## src/rtl/router_pkt_source.sv

```systemverilog
// Source-side packet transmitter for the router: buffers payload bytes, then emits
// header, payload and parity back-to-back so pkt_valid never gaps mid-packet.
module router_pkt_source #(
    parameter int DEPTH           = 64,
    parameter bit PARITY_INCL_HDR = 1'b0
) (
    input  logic       clock,
    input  logic       reset,
    input  logic       cmd_valid,
    output logic       cmd_ready,
    input  logic [1:0] cmd_addr,
    input  logic [5:0] cmd_len,
    input  logic       cmd_corrupt,
    input  logic       pl_valid,
    output logic       pl_ready,
    input  logic [7:0] pl_data,
    input  logic       busy,
    output logic [7:0] data_out,
    output logic       pkt_valid,
    output logic       pkt_done,
    output logic       cmd_err,
    output logic       tx_active
);
    localparam int            AW   = $clog2(DEPTH);
    localparam logic [AW:0]   FULL = (AW+1)'(DEPTH);

    typedef enum logic [2:0] {IDLE, WAIT_DATA, HEADER, PAYLOAD, PARITY} state_t;
    state_t state, state_nx;

    logic [7:0]    mem [DEPTH];
    logic [AW-1:0] wr_ptr, rd_ptr;
    logic [AW:0]   count;
    logic [1:0]    addr_q;
    logic [5:0]    len_q, remaining;
    logic          corrupt_q;
    logic [7:0]    parity, parity_nx, hdr;
    logic          cmd_hs, cmd_bad, push, pop, accept, hdr_go;

    always_ff @(posedge clock) begin
        if (reset) state <= IDLE;
        else       state <= state_nx;
    end

    always_comb begin
        state_nx = state;
        case (state)
            IDLE:      if (cmd_hs && !cmd_bad)           state_nx = WAIT_DATA;
            WAIT_DATA: if (hdr_go)                       state_nx = HEADER;
            HEADER:    if (accept)                       state_nx = PAYLOAD;
            PAYLOAD:   if (accept && remaining == 6'd1)  state_nx = PARITY;
            PARITY:    if (accept)                       state_nx = IDLE;
            default:                                     state_nx = IDLE;
        endcase
    end

    always_comb begin
        cmd_ready = (state == IDLE) && !reset;
        cmd_hs    = cmd_valid && cmd_ready;
        cmd_bad   = (cmd_len == 6'd0) || (cmd_addr == 2'd3);
        accept    = (state == HEADER || state == PAYLOAD || state == PARITY) && !busy;
        pop       = (state == PAYLOAD) && !busy;
        hdr_go    = (state == WAIT_DATA) && (count >= (AW+1)'(len_q));
        pl_ready  = (count != FULL);
        push      = pl_valid && pl_ready;
        hdr       = {len_q, addr_q};
        parity_nx = parity ^ data_out;
    end

    // Storage is not reset; clearing the pointers is what discards stale payload.
    always_ff @(posedge clock) begin
        if (push) mem[wr_ptr] <= pl_data;
    end

    always_ff @(posedge clock) begin
        if (reset) begin
            wr_ptr <= '0;
            rd_ptr <= '0;
            count  <= '0;
        end else begin
            if (push) wr_ptr <= wr_ptr + AW'(1);
            if (pop)  rd_ptr <= rd_ptr + AW'(1);
            case ({push, pop})
                2'b10:   count <= count + (AW+1)'(1);
                2'b01:   count <= count - (AW+1)'(1);
                default: count <= count;
            endcase
        end
    end

    always_ff @(posedge clock) begin
        if (reset) begin
            data_out  <= 8'h00;
            pkt_valid <= 1'b0;
            pkt_done  <= 1'b0;
            cmd_err   <= 1'b0;
            tx_active <= 1'b0;
            addr_q    <= '0;
            len_q     <= '0;
            corrupt_q <= 1'b0;
            remaining <= '0;
            parity    <= 8'h00;
        end else begin
            pkt_done <= 1'b0;
            cmd_err  <= 1'b0;
            case (state)
                IDLE: if (cmd_hs) begin
                    addr_q    <= cmd_addr;
                    len_q     <= cmd_len;
                    corrupt_q <= cmd_corrupt;
                    cmd_err   <= cmd_bad;
                end
                WAIT_DATA: if (hdr_go) begin
                    data_out  <= hdr;
                    pkt_valid <= 1'b1;
                    tx_active <= 1'b1;
                    parity    <= PARITY_INCL_HDR ? hdr : 8'h00;
                end
                HEADER: if (accept) begin
                    data_out  <= mem[rd_ptr];
                    remaining <= len_q;
                end
                // The byte on data_out is the buffer head; the next one sits at rd_ptr+1.
                PAYLOAD: if (accept) begin
                    remaining <= remaining - 6'd1;
                    parity    <= parity_nx;
                    if (remaining == 6'd1) begin
                        data_out  <= parity_nx ^ {7'b0, corrupt_q};
                        pkt_valid <= 1'b0;
                    end else begin
                        data_out  <= mem[rd_ptr + AW'(1)];
                    end
                end
                PARITY: if (accept) begin
                    data_out  <= 8'h00;
                    tx_active <= 1'b0;
                    pkt_done  <= 1'b1;
                end
                default: ;
            endcase
        end
    end
endmodule
```

## config.mk

```make
export PLATFORM = ihp-sg13g2
export DESIGN_NAME = router_pkt_source
export DESIGN_NICKNAME = d
export VERILOG_FILES = /design/src/rtl/router_pkt_source.sv
export SDC_FILE = /design/constraint.sdc
export NUM_CORES = 1
export LEC_CHECK = 0
export BUFFER_PORTS_ARGS = -buffer_cell sg13g2_buf_2
export CORE_ASPECT_RATIO = 1.25
export CORE_UTILIZATION = 57
export DETAILED_ROUTE_END_ITERATION = 7
export GPL_ROUTABILITY_DRIVEN = 0
export GPL_TIMING_DRIVEN = 0
export MAX_ROUTING_LAYER = Metal4
export PLACE_DENSITY = 0.79
export SYNTH_ARGS = -nofsm -noshare
export SYNTH_HDL_FRONTEND = slang
export SYNTH_SLANG_ARGS = --single-unit
```

## constraint.sdc

```tcl
create_clock -name clock -period 1.55 [get_ports clock]
set_clock_uncertainty 0.05 [all_clocks]
set_input_delay 0.31 -clock clock [delete_from_list [all_inputs] [get_ports clock]]
set_output_delay 0.31 -clock clock [all_outputs]
set_load 0.1 [all_outputs]
```

==> results_dict.tcl, run 1 <==
set metrics [dict create \
    outcome "finished with violations" \
    violations "DRC, fanout limit, setup timing" \
    synth_cell_types 37 \
    synthTopCellsByArea "dfrbpq_1, mux2_1, mux4_1, buf_4, buf_8" \
    finalSetupViolCount 479 \
    die_x_um 323 \
    grt_pass1_vias 24900 \
    cp_common_cell "buf_2" \
    ir_worst_vdd_mv 14.5 \
    cts_tree "done" \
    cts_buffer_depth 3 \
    r2r-end "data_out[0]" \
    taps 0 \
    fin_nets 3407 \
    placed_cell_area_sq_mm 0.0648 \
    n_fill_cell 3723 \
    p_leak_nw 2450 \
    tightestPinTransition_ns 0.550 \
    fmax_ghz 0.447 \
    drv_fanout 1 \
    antenna_cells 0 \
    syn_inst 2431 \
    r2r_slack_ns -0.69 \
    antenna_found_initial 1 \
    drv_cap 0 \
    worst_hold_slack_ns 0.102 \
    yosysMostFrequentCell "mux2_1" \
    yosysTopAreaCellShare_pct 47.6 \
    detail-route-antenna-nets 0 \
    max_slew_margin_pct 78.1 \
    final_hold_viol_count 0 \
    numCtsBuffers 89 \
    drt-pass1-iter-count 8 \
    hold_path_depth 2 \
    fin_ws_ns -0.686 \
    path_max_fanout 8 \
    crit_path_end_kind "flop" \
    cp_data_required_time_ns 1.74 \
    drv_slew 0 \
    rsz0062_at_grt "true" \
    clkTransAtPathRegs_ns 0.03 \
    wl_per_cell_um 58.4 \
    fin_crit_sh_pct 144 \
    period_needed_ns 2.24 \
    synth_area_leader_cell "dfrbpq_1" \
    path_buf_inv 4 \
    ios 36 \
    area_delta_synth_final_pct 26.0 \
    clock_latency_ns 0.37 \
    drive_gt1_share_pct 16.9 \
    hp-class "in -> reg" \
    critPathKind "reg -> reg" \
    htreeDepth 4 \
    core-area_sq_mm 0.102 \
    worstPathCellList "buf_2 -> buf_2 -> buf_2 -> buf_2 -> mux4_1 -> nand3_1 -> nand4_1 -> a221oi_1 -> a221oi_1" \
    crit_family "buffers and inverters" \
    seq_area_frac_synth_pct 47.6 \
    start_util_pct 57.9 \
    die_y_um 395 \
    reg2regPathDepth 9 \
    syn_area_sq_mm 0.0591 \
    grt_util_all_layers_pct 26.9 \
    syn_avg_cell_area_sq_um 24.3 \
    grt_max_degree 17 \
    ys_ff_latch 575 \
    start_kind "flop" \
    hold_path_end "corrupt_q" \
    synth_top_cells_by_count "mux2_1, dfrbpq_1, mux4_1" \
    grt_overflow 0 \
    powerDensity_mw_per_mm2 520 \
    yosysWarnings 1 \
    grt_pass1_wl_mm 260 \
    routed_wl_mm 198 \
    port_buffers 24 \
    die-area_sq_mm 0.128 \
    totalPowerFinal_mw 38.8 \
    stdcell_area_sq_mm 0.0745 \
    cts-root-buf "buf_16" \
    slowest_delay_ns 0.34 \
    ys.flop_type "dfrbpq_1" \
    drc_errors 3 \
    dp_hpwl_mm 144 \
    rows 94 \
    via_per_inst 8.11 \
    hold_path.startpoint "cmd_corrupt" \
    drt_iter0_drc 4499 \
    vias 27500 \
    worst_ep_arrival_time_ns 2.43 \
    slowest_stage "dfrbpq_1" \
    clock_sinks 575 \
]
[flip-flops by register name, indices dropped and copies added (netlist names), named ones only]
name and cells:
addr_q 2, cmd_err 1, corrupt_q 1, count 7, data_out 8, len_q 6
mem 512, parity 8, pkt_done 1, pkt_valid 1, rd_ptr 6, remaining 6
state 3, tx_active 1, wr_ptr 6
[where the power goes]
group          switching [mW]  internal [mW]
Combinational            2.31           1.51
Clock                    4.72           9.08
Sequential              0.304           20.9
[stage by stage]
stage | util [%] | worst slack (ns) | TNS (ns) | std cells
after CTS | 71.7 | -0.435 | -53.13 | 3345
after floorplan | - | -0.315 | -3.12 | 3005
final | 73.0 | -0.686 | -59.74 | 3392
after detailed placement | 63.4 | -1.89 | -195.22 | 3194
after global routing | 73.0 | -0.631 | -91.19 | 3392
after global placement | 62.2 | -0.685 | -74.99 | 3029
[cell type report]
class | count | area [sq um] | area share (%)
repair buffers | 300 | 4970 | 6.67
inverters | 35 | 207 | 0.278
tie cells | 575 | 4170 | 5.60
clock inverters | 1 | 5.44 | 0.00730
clock buffers | 97 | 4400 | 5.90
multi-input cells | 1513 | 27400 | 36.7
flip-flops and latches | 575 | 28200 | 37.8
plain buffers | 296 | 5220 | 7.00
[per-layer routing]
| metal | global-route usage (%) | vias up | routed length, um |
|---|---|---|---|
| Metal3 | 27.6 | 2944 | 78800 |
| Metal4 | 7.33 | 0 | 36500 |
| Metal1 | - | 11100 | - |
| Metal2 | 45.4 | 13400 | 82800 |
| Metal5 | - | - | 0 |
[logic make-up (layout without fill, tap and decap cells)]
family,count (synthesis),count (layout),synth area share (%)
other,1,575,0.0123
muxes,853,853,34.9
and+or+nand+nor,391,391,5.95
DFF,575,575,47.6
xor gates and xnor gates,33,33,0.810
AOI/OAI and AO/OA,236,236,4.12
buffers and inverters,342,729,6.61
[worst max path at each step]
stage / end / slack (ns) / cells past startpoint
after global placement: data_out[4] / -0.69 / 8
after global routing: data_out[2] / -0.63 / 12
final: data_out[0] / -0.69 / 9
after CTS: data_out[6] / -0.44 / 12
after floorplan: state[0] / -0.31 / 8
after detailed placement: data_out[0] / -1.89 / 13
[repair_timing]
| item | in CTS | in global routing |
|---|---|---|
| hold buffers | 0 | 0 |
| setup buffers | 59 | 57 |
| setup endpoints to repair | 547 | 544 |
| pin swaps | 58 | 58 |
| gates resized for setup | 468 | 130 |
[placed cells by master, fill, tap and decap left out, drive strengths merged, types with 7 or more instances in the layout]
cell	synthesis	layout
nor2b	38	38
a221oi	35	35
nor3	18	18
nand4	18	18
and2	21	21
mux2	595	595
a21oi	62	62
o21ai	93	93
dfrbpq	575	575
nand3b	13	13
nand3	29	29
nand2b	43	43
nand2	63	63
buf	307	693
tiehi	1	575
a22oi	35	35
mux4	258	258
or3	7	7
nor4	11	11
xor2	8	8
a21o	11	11
or2	10	10
inv	35	36
nor2	109	109
xnor2	25	25
(Power assumes the default switching activity.)
==> run 2: changes to the inputs <==
--- a/config.mk
+++ b/config.mk
@@ -14,4 +14,5 @@
 export MAX_ROUTING_LAYER = Metal4
 export PLACE_DENSITY = 0.79
+export SLEW_MARGIN = 20
 export SYNTH_ARGS = -nofsm -noshare
 export SYNTH_HDL_FRONTEND = slang
--- a/constraint.sdc
+++ b/constraint.sdc
@@ -3,3 +3,3 @@
 set_input_delay 0.31 -clock clock [delete_from_list [all_inputs] [get_ports clock]]
 set_output_delay 0.31 -clock clock [all_outputs]
-set_load 0.1 [all_outputs]
+set_load 0.01 [all_outputs]
==> results_dict.tcl, run 2 (synthesis gave the netlist of run 1 again) <==
set metrics [dict create \
    hp-class "in -> reg" \
    die_y_um 395 \
    n_fill_cell 3630 \
    cp_data_required_time_ns 1.73 \
    die_x_um 323 \
    max_slew_margin_pct 79.2 \
    mostFrequentLayoutCell "mux2_1" \
    powerDensity_mw_per_mm2 515 \
    period_needed_ns 2.07 \
    grt_pass1_vias 25200 \
    drv_fanout 1 \
    post-route-util_pct 73.3 \
    antenna_cells 0 \
    ir_worst_vdd_mv 31.2 \
    start_util_pct 57.9 \
    grt_pass1_wl_mm 264 \
    final_hold_viol_count 0 \
    totalPowerFinal_mw 38.5 \
    fin_nets 3426 \
    vias 27200 \
    tightestPinTransition_ns 0.521 \
    rr_startpoint "rd_ptr[0]" \
    cp-startpoint "rd_ptr[0]" \
    fin_crit_sh_pct 134 \
    start_kind "flop" \
    dp_hpwl_mm 144 \
    stdcell_area_sq_mm 0.0748 \
    drc_errors 43 \
    regMostFlops "mem" \
    cts_buffer_depth 3 \
    cts_tree "done" \
    metal4_length_mm 37.9 \
    drv_slew 0 \
    cts-root-buf "buf_16" \
    taps 0 \
    drt-pass1-iter-count 8 \
    reg_top3 "mem: 512 flops, data_out: 8 flops, parity: 8 flops" \
    wl_metal3_mm 79.8 \
    wl_metal2_mm 81.0 \
    area_delta_synth_final_pct 26.5 \
    worst_ep_arrival_time_ns 2.25 \
    port_buffers 24 \
    place_ws_ns -1.84 \
    postCtsHoldBufs 0 \
    path_max_fanout 8 \
    drv_cap 0 \
    p_leak_nw 2450 \
    final_cell_mix "mux2_1, tiehi, dfrbpq_1" \
    grt_util_all_layers_pct 27.2 \
    clock_sinks 575 \
    ios 36 \
    grt_overflow 0 \
    clkTransAtPathRegs_ns 0.03 \
    layoutNonFillerInstCount 3411 \
    routed_wl_mm 199 \
    fmax_ghz 0.483 \
    grt_max_degree 17 \
    antenna_found_initial 1 \
    htreeDepth 4 \
    placed_cell_area_sq_mm 0.0647 \
    fin_ws_ns -0.522 \
    crit_path_end_kind "flop" \
    violations "DRC, fanout limit, setup timing" \
    critPathKind "reg -> reg" \
    drt_iter0_drc 3844 \
    finalSetupViolCount 482 \
    clock_latency_ns 0.36 \
    rsz0062_at_grt "true" \
    via_per_inst 7.98 \
    hold_path.startpoint "cmd_corrupt" \
    core-area_sq_mm 0.102 \
    detail-route-antenna-nets 0 \
    rows 94 \
    seq_area_sq_mm 0.0282 \
    numCtsBuffers 89 \
    drive_gt1_share_pct 16.9 \
    multi_input_area_sq_mm 0.0274 \
    outcome "finished with violations" \
    dp_cells 3194 \
    wl_per_cell_um 58.3 \
    routed.top_layer "Metal4" \
    largest_reg_flops 512 \
    die-area_sq_mm 0.128 \
]
-- run 2: cell count changes in the layout (fill, tap and decap cells not counted), moves of 3 or more --
cell and delta:
buf_8 -3, buf_4 -4, dfrbpq_1 -6, dfrbpq_2 +6, a21oi_1 -4, a21oi_2 +4
buf_1 +20, buf_16 +5
-- run 2: what timing repair did --
item / 4_1_cts / 5_1_grt
hold endpoints to repair: 0 / 0
setup buffers: 83 / 51
resized for setup: 534 / 95
endpoints found under the setup margin: 548 / 547
pin swaps: 60 / 47
gates cloned: 0 / 0
-- run 2: metal layers --
layer	up-vias	global-route usage, %
Metal1	11200	-
Metal2	13200	44.5
Metal3	2874	28.4
Metal4	0	8.46
Metal5	-	-
-- run 2: critical path: stages, from the launching register on --
cell	delay [ns]
dfrbpq_2	0.19
buf_8	0.09
buf_16	0.07
buf_16	0.08
inv_16	0.04
buf_2	0.14
buf_2	0.23
a22oi_1	0.11
o21ai_1	0.38
or2_1	0.18
a221oi_1	0.17
o21ai_1	0.14
-- run 2: area by class of cell --
cell class / count / share of cell area, %
multi-input cells: 1513 / 36.6
repair buffers: 320 / 6.88
plain buffers: 295 / 7.07
clock inverters: 1 / 0.00727
inverters: 35 / 0.305
tie cells: 575 / 5.58
flip-flops and latches: 575 / 37.7
clock buffers: 97 / 5.88
-- run 2: stage by stage --
stage               TNS, ns  hold slack [ns]
global route        -107.57           0.0362
CTS                  -55.48           0.0615
finish               -61.45           0.0920
floorplan                 0            0.242
detailed placement  -185.04            0.242
global placement     -70.89            0.238
-- run 2: path summary, 6_finish.rpt --
path                               endpoint  slack, ns  cells after the start
worst max register to register  data_out[7]      -0.52                     11
worst min register to register    tx_active       0.26                      2
worst max-delay path            data_out[7]      -0.52                     11
worst min-delay path              corrupt_q       0.09                      2
-- run 2: where the power goes --
group,switching (mW),internal (mW),total (mW)
clock,4.80,9.08,13.9
combinational,1.93,1.53,3.46
sequential,0.318,20.9,21.2
total,7.05,31.5,38.5
==> run 3: changes to the inputs <==
Settings changed: BUFFER_PORTS_ARGS -buffer_cell sg13g2_buf_2 to not set, DONT_BUFFER_PORTS set to 1, PLACE_DENSITY 0.79 to 0.78.
==> results_dict.tcl, run 3 (synthesis gave the netlist of run 1 again) <==
set metrics [dict create \
    period_needed_ns 2.15 \
    cts_tree "done" \
    largest_reg_flops 512 \
    reg_top3 "mem: 512 flops, data_out: 8 flops, parity: 8 flops" \
    fin_nets 3366 \
    drt-pass1-iter-count 8 \
    grt_max_degree 17 \
    cp_data_required_time_ns 1.73 \
    p_int_mw 31.4 \
    fmax_ghz 0.464 \
    grt_pass1_wl_mm 260 \
    ios 36 \
    die_y_um 395 \
    tightestPinTransition_ns 0.466 \
    powerDensity_mw_per_mm2 515 \
    fin_setup_tns_ns -96.60 \
    grt_overflow 0 \
    cts-root-buf "buf_16" \
    violations "DRC, fanout limit, setup timing" \
    p_clk_share_pct 36.2 \
    fin_crit_sh_pct 139 \
    crit_path_end_kind "flop" \
    drive_gt1_share_pct 15.7 \
    rows 94 \
    switching_share_pct 18.1 \
    die-area_sq_mm 0.128 \
    worst_ep_arrival_time_ns 2.34 \
    final_hold_viol_count 0 \
    grt_pass1_vias 24900 \
    start_util_pct 57.9 \
    cts_buffer_depth 3 \
    start_kind "flop" \
    path_buf_inv 4 \
    drv_cap 0 \
    max_slew_margin_pct 81.4 \
    drc_errors 50 \
    mostFrequentLayoutCell "mux2_1" \
    finalSetupViolCount 518 \
    via_per_inst 8.07 \
    pwr-share-comb_pct 8.4 \
    worstPathCellList "buf_8 -> buf_16 -> buf_16 -> buf_1 -> mux4_1 -> mux4_1 -> a22oi_1 -> o21ai_1 -> or2_1 -> a22oi_1 -> o21ai_1" \
    worst_hold_slack_ns 0.0174 \
    clock_latency_ns 0.40 \
    path_max_fanout 6 \
    drv_fanout 1 \
    drt_iter0_drc 3849 \
    p_sw_mw 6.91 \
    pwr-share-seq_pct 55.4 \
    drv_slew 0 \
    hp-class "in -> reg" \
    wl_per_cell_um 58.7 \
    r2r_slack_ns -0.60 \
    grt_util_all_layers_pct 26.8 \
    final_cell_mix "mux2_1, tiehi, dfrbpq_1" \
    core-area_sq_mm 0.102 \
    regMostFlops "mem" \
    htreeDepth 4 \
    crit_family "multiplexers" \
    taps 0 \
    die_x_um 323 \
    clkTransAtPathRegs_ns 0.03 \
    outcome "finished with violations" \
    port_buffers 0 \
    area_delta_synth_final_pct 25.5 \
    antenna_cells 0 \
    slowest_delay_ns 0.37 \
    clock_sinks 575 \
    critPathKind "reg -> reg" \
    fin_ws_ns -0.604 \
    ir_worst_vdd_mv 17.4 \
    detail-route-antenna-nets 0 \
    p_leak_nw 2470 \
    post-route-util_pct 72.7 \
    vias 27100 \
    numCtsBuffers 89 \
    slowest_stage "mux4_1" \
    routed_wl_mm 197 \
    rsz0062_at_grt "true" \
    dp_hpwl_mm 145 \
    antenna_found_initial 1 \
]
[run 3: cell types whose count changed in the layout (fill, tap and decap cells not counted), sizes merged]
cell         change
dlygate4sd3      +6
buf             -66
[run 3: routing by layer]
layer	vias up	track usage [%]	part of all wire (%)	wire length, um
Metal5	-	-	0	0
Metal4	0	5.34	16	31900
Metal3	2704	28.3	41	80200
Metal2	13300	46.3	43	84600
Metal1	11100	-	-	-
[run 3: path summary, 6_finish.rpt]
kind / start / end / cells past startpoint
worst max-delay path: flop / data_out[7] / 11
worst min-delay path: cmd_corrupt / corrupt_q / 1
worst min register to register: mem[24][6] / mem[24][6] / 1
worst max register to register: flop / data_out[7] / 11
[run 3: power groups by stage]
stage | Clock, mW | Sequential, mW | Combinational [mW]
finish | 13.8 | 21.2 | 3.23
floorplan | 0 | 21.2 | 2.00
detailed placement | 0 | 21.3 | 2.86
global placement | 0 | 21.3 | 2.68
CTS | 13.6 | 21.2 | 3.00
global route | 14.2 | 21.2 | 3.36
[run 3: layout make-up]
| cell class | count | area, sq um |
|---|---|---|
| sequential | 575 | 28200 |
| fill | 3720 | 27900 |
| multi-input combinational | 1513 | 27300 |
| buffer | 296 | 5280 |
| timing repair buffer | 259 | 4680 |
| clock buffer | 97 | 4400 |
| tie | 575 | 4170 |
| inverter | 35 | 218 |
| clock inverter | 1 | 5.44 |
[run 3: timing repair]
item                                    CTS  global route
pin swaps                                47            45
endpoints found under the hold margin     0             6
endpoints found under the setup margin  552           539
resized for setup                       473            99
setup buffers                            54            40
hold buffers                              0             6
gates cloned                              0             0
[run 3: through the flow]
stage	power, mW	setup WS [ns]	instances	cell area (sq um)
floorplan	23.2	0.0661	3005	63300
global placement	24.0	-0.685	3005	63300
detailed placement	24.2	-1.91	3170	64500
CTS	37.8	-0.445	3316	72900
global route	38.8	-0.641	3351	74200
finish	38.3	-0.604	3351	74200
